<file path="src/rtl/rx_pkg.sv">
// rx_pkg: shared flit-width defines (FLIT_BITS) and receiver FSM types
`ifndef PAYLOAD_SIZE
`define PAYLOAD_SIZE 5
`endif
`ifndef ADDR_BITS
`define ADDR_BITS 3
`endif
`ifndef FLIT_BITS
`define FLIT_BITS (`PAYLOAD_SIZE+`ADDR_BITS)
`endif
package rx_pkg;
  localparam int FW = `FLIT_BITS;
  localparam int CNW = $clog2(FW);
  typedef enum logic {IDLE, SHIFT} rx_state_e;
endpackage

</file>
<file path="src/rtl/rx_fifo.sv">
// rx_fifo: DEPTH-entry flit queue with push/pop, occupancy count and full/empty
module rx_fifo #(
  parameter int DEPTH = 2,
  parameter int W = 8,
  localparam int PW = DEPTH > 1 ? $clog2(DEPTH) : 1,
  localparam int CW = $clog2(DEPTH + 1)
) (
  input  logic          clk,
  input  logic          reset,
  input  logic          push,
  input  logic          pop,
  input  logic [W-1:0]  din,
  output logic [W-1:0]  dout,
  output logic [CW-1:0] count,
  output logic          full,
  output logic          empty
);
  logic [W-1:0] mem_q [DEPTH];
  logic [W-1:0] mem_d [DEPTH];
  logic [PW-1:0] wr_q, wr_d, rd_q, rd_d;
  logic [CW-1:0] count_q, count_d;
  logic do_push, do_pop;
  assign empty = count_q == '0;
  assign full = count_q == CW'(DEPTH);
  assign count = count_q;
  assign dout = empty ? '0 : mem_q[rd_q];
  assign do_pop = pop && !empty;
  // a full queue still accepts a write when the head leaves on the same edge
  assign do_push = push && (!full || do_pop);
  always_comb begin
    mem_d = mem_q;
    if (do_push) mem_d[wr_q] = din;
    wr_d = do_push ? (wr_q == PW'(DEPTH - 1) ? '0 : wr_q + 1'b1) : wr_q;
    rd_d = do_pop ? (rd_q == PW'(DEPTH - 1) ? '0 : rd_q + 1'b1) : rd_q;
    count_d = count_q + CW'(do_push) - CW'(do_pop);
  end
  always_ff @(posedge clk)
    if (reset) begin
      mem_q <= '{default: '0};
      wr_q <= '0;
      rd_q <= '0;
      count_q <= '0;
    end else begin
      mem_q <= mem_d;
      wr_q <= wr_d;
      rd_q <= rd_d;
      count_q <= count_d;
    end
endmodule

</file>
<file path="src/rtl/rx.sv">
// rx: serial flit deserialiser feeding rx_fifo; RX_OVERRUN_FLAG_EN adds a sticky overrun output
module rx
  import rx_pkg::*;
#(
  parameter int routerid = -1,
  parameter port = "unknown",
  parameter int DEPTH = 2
) (
  input  logic          clk,
  input  logic          reset,
  input  logic          serial_in,
  output logic          channel_busy,
  output logic [FW-1:0] parallel_out,
  output logic          out_valid,
  input  logic          out_ack,
  output logic          rx_active
`ifdef RX_OVERRUN_FLAG_EN
  ,
  output logic          overrun
`endif
);
  localparam int CW = $clog2(DEPTH + 1);
  rx_state_e state_q, state_d;
  logic [CNW-1:0] cnt_q, cnt_d;
  logic [FW-1:0] shreg_q, shreg_d;
  logic rx_active_q, rx_active_d, done, full, empty;
  logic [CW-1:0] count;
  if (routerid < -1 && port == 0) begin : g_trace
  end
  always_comb begin
    done = state_q == SHIFT && cnt_q == CNW'(FW - 1);
    shreg_d = state_q == SHIFT ? {serial_in, shreg_q[FW-1:1]} : shreg_q;
    cnt_d = state_q == SHIFT && !done ? cnt_q + 1'b1 : '0;
    state_d = done ? IDLE : (state_q == IDLE && serial_in) ? SHIFT : state_q;
    rx_active_d = state_d == SHIFT;
  end
  always_ff @(posedge clk)
    if (reset) begin
      state_q <= IDLE;
      cnt_q <= '0;
      shreg_q <= '0;
      rx_active_q <= 1'b0;
    end else begin
      state_q <= state_d;
      cnt_q <= cnt_d;
      shreg_q <= shreg_d;
      rx_active_q <= rx_active_d;
    end
  rx_fifo #(.DEPTH(DEPTH), .W(FW)) u_fifo (
    .clk(clk), .reset(reset), .push(done), .pop(out_ack), .din(shreg_d),
    .dout(parallel_out), .count(count), .full(full), .empty(empty)
  );
  assign rx_active = rx_active_q;
  assign out_valid = !empty;
  // an in-flight frame already owns a slot, so busy rises one flit early
  assign channel_busy = full || (rx_active_q && count == CW'(DEPTH - 1));
`ifdef RX_OVERRUN_FLAG_EN
  logic overrun_q, overrun_d;
  assign overrun_d = overrun_q || (done && full && !out_ack);
  always_ff @(posedge clk) overrun_q <= reset ? 1'b0 : overrun_d;
  assign overrun = overrun_q;
`endif
endmodule

</file>
<file path="config.mk">
export PLATFORM = ihp-sg13g2
export DESIGN_NAME = rx
export DESIGN_NICKNAME = d
export VERILOG_FILES = /design/src/rtl/rx_pkg.sv /design/src/rtl/rx_fifo.sv /design/src/rtl/rx.sv
export SDC_FILE = /design/constraint.sdc
export NUM_CORES = 1
export LEC_CHECK = 0
export ABC_AREA = 1
export ABC_CLOCK_PERIOD_IN_PS = 1000
export BUFFER_PORTS_ARGS = -buffer_cell sg13g2_buf_2
export CORE_ASPECT_RATIO = 0.6
export CORE_MARGIN = 17
export CORE_UTILIZATION = 35
export DETAILED_ROUTE_END_ITERATION = 12
export SLEW_MARGIN = 15
export SYNTH_ARGS = -nofsm -noshare
export SYNTH_HDL_FRONTEND = slang
export SYNTH_SLANG_ARGS = --single-unit
</file>
<file path="constraint.sdc">
create_clock -name clk -period 1 [get_ports clk]
set_input_delay 0.15 -clock clk [delete_from_list [all_inputs] [get_ports clk]]
set_output_delay 0.15 -clock clk [all_outputs]
set_load 0.05 [all_outputs]
</file>
==> results.py, run 1 <==
metrics = {
    "layout": {
        "antenna_cells": 0,
        "drive_gt1_frac": 0.3032,
        "fin_cells": 310,
        "fin_nets": 309,
        "area_growth_pct": 43.07,
    },
    "critical_path": {
        "worst_ep_required_time_ps": 850,
        "crit_path_max_fanout": 6,
        "startpoint_type": "flop",
        "critPathKind": "reg -> out",
        "cp-end-kind": "primary output",
        "crit_arrival_ps": 880,
    },
    "floorplanning": {
        "start_util": 0.3698,
        "num_tap_cells": 0,
        "io_pins": 15,
        "die_w_um": 153.2,
        "dieArea_sq_um": 16160,
        "design.core.area_sq_um": 8067,
        "rows": 18,
        "dieHeight_um": 105.5,
    },
    "run": {
        "drv_cap": 0,
    },
    "logic_synthesis": {
        "avgSynthCellArea_sq_um": 14.00,
        "ys_types": 18,
        "yosysWarnings": 1,
        "synth.ff_latch_count": 32,
        "synthCells": 213,
        "ys_seq_area_frac": 0.5255,
        "netlist_area_sq_um": 2983,
    },
    "drt": {
        "wl_metal4_um": 87,
        "first_pass_iters": 4,
        "drc": 0,
        "dr.max_layer_used": "Metal4",
        "wl_metal2_mm": 3.238,
        "via_per_inst": 5.052,
        "drt_iter0_drc": 65,
        "wl_metal3_mm": 2.870,
        "wl_mm": 6.196,
        "num_vias": 1566,
        "antenna_left": 0,
        "post_drt_wl_per_cell_um": 19.99,
    },
    "timing": {
        "period_share": 1.031,
        "max_freq_mhz": 969.6,
        "layout_min_cycle_time_ps": 1031,
        "relSlewSlack": 0.9342,
        "rsz0062_at_grt": "true",
        "setup_violations": 12,
        "fin_hold_ws_ps": 118.2,
        "fin_skew_ps": 3.316,
        "hold_violations": 0,
        "drv_slew": 0,
        "finalWorstSetupSlack_ps": -31.40,
        "worst_pin_slew_ps": 164.9,
        "drv_fanout": 0,
    },
    "cts": {
        "cts_root_buf": "buf_4",
        "cts_buffer_depth": 2,
        "htreeDepth": 3,
        "numCtsBuffers": 9,
        "clk_latency_ps": 220,
        "clk_pin_slew_ps": 40,
        "clock_sinks": 32,
        "cts_tree": "built",
        "hold_buffers": 0,
    },
    "placed_design": {
        "port_buffers": 14,
        "place_inst": 280,
        "gp_congestion": 0.4553,
        "hpwl_mm": 4.397,
    },
    "grt": {
        "grt_pass1_wl_mm": 9.280,
        "grt-ovfl-total": 0,
        "grt_pass1_vias": 1555,
        "antenna_found_initial": 0,
        "grt_max_degree": 9,
        "grt_usage": 0.05405,
    },
    "status": {
        "violations": "setup timing",
        "status": "finished with violations",
    },
    "pwr": {
        "powerDensity_nw_per_um2": 616.4,
        "p_leak_nw": 265.4,
        "peakVddDrop_uv": 7228,
        "power.total_mw": 2.630,
    },
    "min_path": {
        "hold_class": "in -> reg",
    },
}
-- registers in the layout, indices dropped and copies added, names as in the netlist --
register      cells
rx_active         1
cnt_q             3
u_fifo.rd_q       1
u_fifo.mem_q     16
u_fifo.wr_q       1
u_fifo.count      2
shreg_q           8
-- critical path: stages (launching register included) --
cell and delay (ps):
dfrbpq_2 210, buf_2 110, a221oi_1 170, buf_4 170
-- cell families (layout without fill, tap and decap cells) --
family / count (synthesis) / count (layout) / share of synthesized area
buffers and inverters: 32 / 98 / 0.06448
flip-flops: 32 / 32 / 0.5255
other: 1 / 32 / 0.002433
AND/OR/NAND/NOR: 137 / 137 / 0.3631
AO/OA/AOI/OAI: 11 / 11 / 0.04440
-- through the flow --
step,area [sq um],utilization,worst slack [ps],TNS [ps]
after floorplan,3270,-,-14.95,-89.70
after global placement,3542,0.4390,-49.66,-90.11
after detailed placement,3542,0.4390,-22.22,-52.64
after CTS,3847,0.4768,-71.74,-211.1
after global routing,4267,0.5290,-117.5,-1644
final,4267,0.5290,-31.40,-187.8
-- report_power, final --
part	switching (mW)	internal [mW]	total, mW
sequential	0.00742	1.77	1.77
combinational	0.0962	0.0386	0.135
clock	0.316	0.407	0.723
-- layout by cell type (no fill, tap or decap), types with 2 or more instances in the layout --
cell type / Yosys / layout
inv_1: 24 / 21
buf_4: 0 / 14
nor2b_1: 8 / 8
dfrbpq_2: 0 / 6
buf_8: 0 / 15
nor2_1: 49 / 28
nand3_1: 2 / 2
nor3_2: 1 / 4
nand2_2: 1 / 14
a221oi_1: 6 / 6
nand4_1: 11 / 11
a21oi_1: 4 / 3
dfrbpq_1: 32 / 26
buf_1: 7 / 31
nor3_1: 5 / 2
buf_2: 0 / 12
nor2_2: 2 / 23
nand2_1: 57 / 44
inv_4: 1 / 3
tiehi: 1 / 32
-- final timing paths --
kind | end | cells after the start | slack [ps] | startpoint
max reg2reg | u_fifo.mem_q[6] | 9 | -20 | u_fifo.count[0]
min reg2reg | u_fifo.mem_q[8] | 2 | 310 | u_fifo.mem_q[8]
min | rx_active | 3 | 120 | serial_in
max | parallel_out[2] | 3 | -30 | u_fifo.rd_q
-- per-layer routing --
layer,up-vias,global-route usage
Metal1,852,-
Metal2,692,0.1278
Metal5,-,0
Metal3,22,0.09263
Metal4,0,0.0005929
-- cell type report --
cell class / count / area (sq um)
Timing Repair Buffer: 57 / 754.8
Tie cell: 32 / 232.2
Clock buffer: 16 / 181.4
Multi-Input combinational cell: 148 / 1366
Fill cell: 458 / 3799
Sequential cell: 32 / 1579
Inverter: 25 / 154.2
-- cell usage after synthesis --
cell type	number	share of area
nor2_1	49	0.12
nor2_2	2	0.0073
o21ai_1	1	0.0030
nor2b_1	8	0.024
tiehi	1	0.0024
nand3_1	2	0.0061
buf_1	7	0.017
nand4_1	11	0.040
nand2_1	57	0.14
inv_1	24	0.044
a221oi_1	6	0.029
inv_4	1	0.0036
a21oi_1	4	0.012
and2_1	1	0.0030
dfrbpq_1	32	0.53
nor3_1	5	0.015
nand2_2	1	0.0036
nor3_2	1	0.0055
-- what timing repair did --
action,CTS,global route
resized for setup,23,60
gates cloned,0,0
pin swaps,4,21
setup buffers,3,13
setup endpoints to repair,16,29
(Power assumes the default switching activity.)
==> run 2, diff against run 1 <==
ABC_CLOCK_PERIOD_IN_PS = 1300   (was 1000)
RECOVER_POWER = 25   (was not set)
REMOVE_ABC_BUFFERS = 1   (was not set)
clock period = 1.3 ns   (was 1 ns; I/O delays follow)
==> results.py, run 2 (synthesis gave the netlist of run 1 again) <==
metrics = {
    "timing": {
        "hold_violations": 0,
        "fin_hold_ws_ps": 121.9,
        "drv_slew": 0,
        "worst_pin_slew_ps": 218.5,
        "setup_violations": 0,
        "drv_fanout": 0,
        "period_share": 0.9295,
        "relSlewSlack": 0.9129,
        "max_freq_mhz": 827.6,
        "fin_skew_ps": 6.237,
        "layout_min_cycle_time_ps": 1208,
        "rsz0062_at_grt": "false",
    },
    "cts": {
        "clk_latency_ps": 230,
        "cts_tree": "built",
        "cts_root_buf": "buf_4",
        "clk_pin_slew_ps": 40,
        "htreeDepth": 3,
        "cts_buffer_depth": 2,
        "clock_sinks": 32,
        "numCtsBuffers": 9,
        "hold_buffers": 0,
    },
    "pwr": {
        "power.total_mw": 1.935,
        "peakVddDrop_uv": 5898,
        "powerDensity_nw_per_um2": 542.5,
        "p_leak_nw": 291.3,
    },
    "critical_path": {
        "startpoint_type": "flop",
        "critPathKind": "reg -> out",
        "cp-end-kind": "primary output",
        "crit_start": "u_fifo.count[1]",
        "crit_arrival_ps": 1010,
        "worstReg2RegStart": "rx_active",
        "critPathSlowestCell": "dfrbpq_1",
        "crit_path_max_fanout": 5,
        "cpPeakStageDelay_ps": 210,
        "crit_chain": "inv_1 -> buf_2 -> a221oi_1 -> buf_4",
        "worst_ep_required_time_ps": 1110,
    },
    "drt": {
        "wl_metal2_mm": 2.730,
        "first_pass_iters": 4,
        "num_vias": 1453,
        "dr.max_layer_used": "Metal4",
        "wl_metal4_um": 99,
        "via_per_inst": 5.227,
        "wl_mm": 5.481,
        "antenna_left": 0,
        "drt_iter0_drc": 80,
        "wl_metal3_mm": 2.652,
        "post_drt_wl_per_cell_um": 19.72,
        "drc": 0,
    },
    "layout": {
        "area_growth_pct": 19.59,
        "fin_nets": 284,
        "final_core_util": 0.4422,
        "fin_cells": 278,
        "largest_register": "u_fifo.mem_q",
        "final_cell_mix": "nand2_1 (57), nor2_1 (49), dfrbpq_1 (32), tiehi (32), inv_1 (25)",
        "final_common_cell": "nand2_1",
        "largest_reg_flops": 16,
        "antenna_cells": 0,
        "reg.largest.list": "u_fifo.mem_q: 16 flops, shreg_q: 8 flops, cnt_q: 3 flops",
        "drive_gt1_frac": 0.1079,
        "fin_area_sq_um": 3567,
    },
    "floorplanning": {
        "num_tap_cells": 0,
        "start_util": 0.3698,
        "die_w_um": 153.2,
        "dieHeight_um": 105.5,
        "rows": 18,
        "design.core.area_sq_um": 8067,
        "dieArea_sq_um": 16160,
        "io_pins": 15,
    },
    "placed_design": {
        "gp_congestion": 0.4530,
        "port_buffers": 14,
        "place_inst": 265,
        "place_area_sq_um": 3386,
        "hpwl_mm": 4.362,
    },
    "grt": {
        "grt_pass1_vias": 1524,
        "antenna_found_initial": 0,
        "grt-ovfl-total": 0,
        "grt_max_degree": 9,
        "grt_usage": 0.05298,
        "grt_pass1_wl_mm": 9.288,
    },
    "run": {
        "drv_cap": 0,
    },
    "min_path": {
        "hp-start": "reset",
        "hold_class": "in -> reg",
    },
    "status": {
        "status": "finished, final reports clean",
    },
}
## run 2: changes by cell type in the layout (fill, tap and decap cells not counted), moves of 3 or more
cell	delta
buf_1	-16
buf_8	-15
dfrbpq_1	+6
dfrbpq_2	-6
inv_1	+4
inv_4	-3
nand2_1	+13
nand2_2	-13
nor2_1	+21
nor2_2	-21
nor3_1	+3
nor3_2	-3
## run 2: critical path: cells and delay by family (launching register included)
kind            cells  cell delay, ps
compound gates      1             180
flops               1             210
buf+inv             3             400
## run 2: path summary, 6_finish.rpt
| path | endpoint | slack (ps) | cells after the start |
|---|---|---|---|
| worst max-delay path | parallel_out[3] | 90 | 4 |
| worst min register to register | cnt_q[0] | 280 | 1 |
| worst min-delay path | shreg_q[4] | 120 | 2 |
| worst max register to register | u_fifo.mem_q[3] | 130 | 6 |
## run 2: layer usage
layer / GRT usage / vias up
Metal4: 0.0005929 / 0
Metal3: 0.09220 / 30
Metal1: - / 793
Metal2: 0.1233 / 630
Metal5: 0 / -
## run 2: layout make-up
cell class	instances	area [sq um]
tie	32	232.2
timing repair buffer	32	284.9
multi-input combinational	148	1216
inverter	25	136.1
fill	505	4500
sequential	32	1568
clock buffer	9	130.6
## run 2: timing repair
item,4_1_cts,5_1_grt
endpoints found under the setup margin,1,9
setup buffers,0,4
gates resized for setup,1,4
endpoints found under the hold margin,0,0
pin swaps,0,1
gates cloned,0,0
## run 2: through the flow
stage / setup slack, ps / TNS [ps]
after global placement: 199.9 / 0
after floorplan: -52.47 / -364.2
final: 91.62 / 0
after detailed placement: 135.1 / 0
after global routing: 4.757 / 0
after CTS: 45.65 / 0
## run 2: power by group
group          total (mW)  internal [mW]  switching (mW)
Combinational      0.0913         0.0240          0.0673
Clock               0.484          0.253           0.231
Sequential           1.36           1.36         0.00385
==> run 3, diff against run 2 <==
MAX_ROUTING_LAYER = Metal4   (was not set)
==> results.py, run 3 (synthesis gave the netlist of run 1 again) <==
metrics = {
    "drt": {
        "post_drt_wl_per_cell_um": 19.71,
        "drc": 0,
        "num_vias": 1450,
        "antenna_left": 0,
        "first_pass_iters": 4,
        "wl_mm": 5.479,
        "drt_iter0_drc": 87,
        "via_per_inst": 5.216,
    },
    "layout": {
        "fin_cells": 278,
        "reg.largest.list": "u_fifo.mem_q: 16 flops, shreg_q: 8 flops, cnt_q: 3 flops",
        "final_cell_mix": "nand2_1 (57), nor2_1 (49), dfrbpq_1 (32), tiehi (32), inv_1 (25)",
        "fin_nets": 284,
        "final_core_util": 0.4422,
        "largest_register": "u_fifo.mem_q",
        "final_common_cell": "nand2_1",
        "largest_reg_flops": 16,
        "area_growth_pct": 19.59,
        "antenna_cells": 0,
        "drive_gt1_frac": 0.1079,
    },
    "timing": {
        "drv_slew": 0,
        "hold_violations": 0,
        "worst_pin_slew_ps": 218.6,
        "relSlewSlack": 0.9128,
        "max_freq_mhz": 831.8,
        "fin_skew_ps": 5.251,
        "setup_violations": 0,
        "layout_min_cycle_time_ps": 1202,
        "rsz0062_at_grt": "false",
        "period_share": 0.9248,
        "fin_setup_tns_ps": 0,
        "drv_fanout": 0,
    },
    "cts": {
        "cts_root_buf": "buf_4",
        "clk_latency_ps": 230,
        "htreeDepth": 3,
        "cts_buffer_depth": 2,
        "cts_tree": "built",
        "clk_pin_slew_ps": 40,
        "numCtsBuffers": 9,
        "clock_sinks": 32,
    },
    "floorplanning": {
        "rows": 18,
        "design.core.area_sq_um": 8067,
        "die_w_um": 153.2,
        "dieHeight_um": 105.5,
        "dieArea_sq_um": 16160,
        "io_pins": 15,
        "start_util": 0.3698,
        "num_tap_cells": 0,
    },
    "grt": {
        "antenna_found_initial": 0,
        "grtUsagemetal2": 0.1260,
        "grt-ovfl-total": 0,
        "grt_pass1_vias": 1533,
        "grt_usage": 0.07438,
        "grt_use_metal4": 0.0005929,
        "grt_max_degree": 9,
        "grt_pass1_wl_mm": 9.295,
        "top_usage_layer": "Metal2",
        "grt_use_metal3": 0.09048,
    },
    "critical_path": {
        "r2r_cells": 6,
        "crit_arrival_ps": 1010,
        "r2r_slack_ps": 140,
        "startpoint_type": "flop",
        "critPathKind": "reg -> out",
        "cp-end-kind": "primary output",
        "crit_path_max_fanout": 5,
        "worstReg2RegStart": "rx_active",
        "worst_ep_required_time_ps": 1110,
        "r2r_end": "u_fifo.mem_q[3]",
    },
    "pwr": {
        "powerDensity_nw_per_um2": 541.7,
        "power.total_mw": 1.932,
        "p_leak_nw": 291.3,
        "peakVddDrop_uv": 5921,
    },
    "min_path": {
        "hold_class": "in -> reg",
        "hold-path-endpoint": "shreg_q[4]",
        "hp-start": "reset",
        "min_path_cells": 2,
    },
    "placed_design": {
        "hpwl_mm": 4.362,
        "place_inst": 265,
        "port_buffers": 14,
        "gp_congestion": 0.5573,
    },
    "run": {
        "drv_cap": 0,
    },
    "status": {
        "status": "finished, final reports clean",
    },
}
-- run 3: cell counts in the layout (fill, tap and decap cells not counted) --
No cell type changed its count.
-- run 3: area by class of cell --
cell class | count | area (sq um)
clock buffers | 9 | 130.6
fillers | 505 | 4500
inverters | 25 | 136.1
multi-input cells | 148 | 1216
flip-flops and latches | 32 | 1568
tie cells | 32 | 232.2
repair buffers | 32 | 284.9
-- run 3: how the worst max path moves through the flow --
stage,from,endpoint,cells past startpoint
after floorplan,rx_active,u_fifo.mem_q[0],6
after global placement,u_fifo.count[0],u_fifo.mem_q[1],6
after detailed placement,u_fifo.count[0],u_fifo.mem_q[0],6
after CTS,rx_active,channel_busy,5
after global routing,rx_active,channel_busy,5
final,u_fifo.count[1],parallel_out[3],4
-- run 3: power breakdown --
| part | switching [mW] | internal (mW) | total (mW) |
|---|---|---|---|
| logic | 0.0670 | 0.0240 | 0.0910 |
| registers | 0.00384 | 1.36 | 1.36 |
| clock network | 0.228 | 0.252 | 0.481 |
| total | 0.299 | 1.63 | 1.93 |
-- run 3: critical path: stages, from the launching register on --
cell and delay [ps]:
dfrbpq_1 210, inv_1 100, buf_2 120, a221oi_1 180, buf_4 180
-- run 3: per-stage QoR --
step | hold WS, ps | cell area [sq um] | worst slack [ps]
6_report | 121.3 | 3567 | 97.73
5_1_grt | 110.7 | 3567 | 4.140
4_1_cts | 118.7 | 3518 | 45.65
3_5_place_dp | 262.9 | 3386 | 135.1
3_3_place_gp | 254.4 | 3386 | 199.9
2_1_floorplan | 244.5 | 3157 | -52.47
-- run 3: layer usage --
metal	vias to the layer above	wire length, um
Metal1	791	-
Metal2	636	2716
Metal3	23	2668
Metal4	0	94
Metal5	-	0
-- run 3: repair_timing --
action / CTS / global route
setup buffers: 0 / 4
resized for setup: 1 / 4
hold endpoints to repair: 0 / 0
hold buffers: 0 / 0
pin swaps: 0 / 1
setup endpoints to repair: 1 / 9
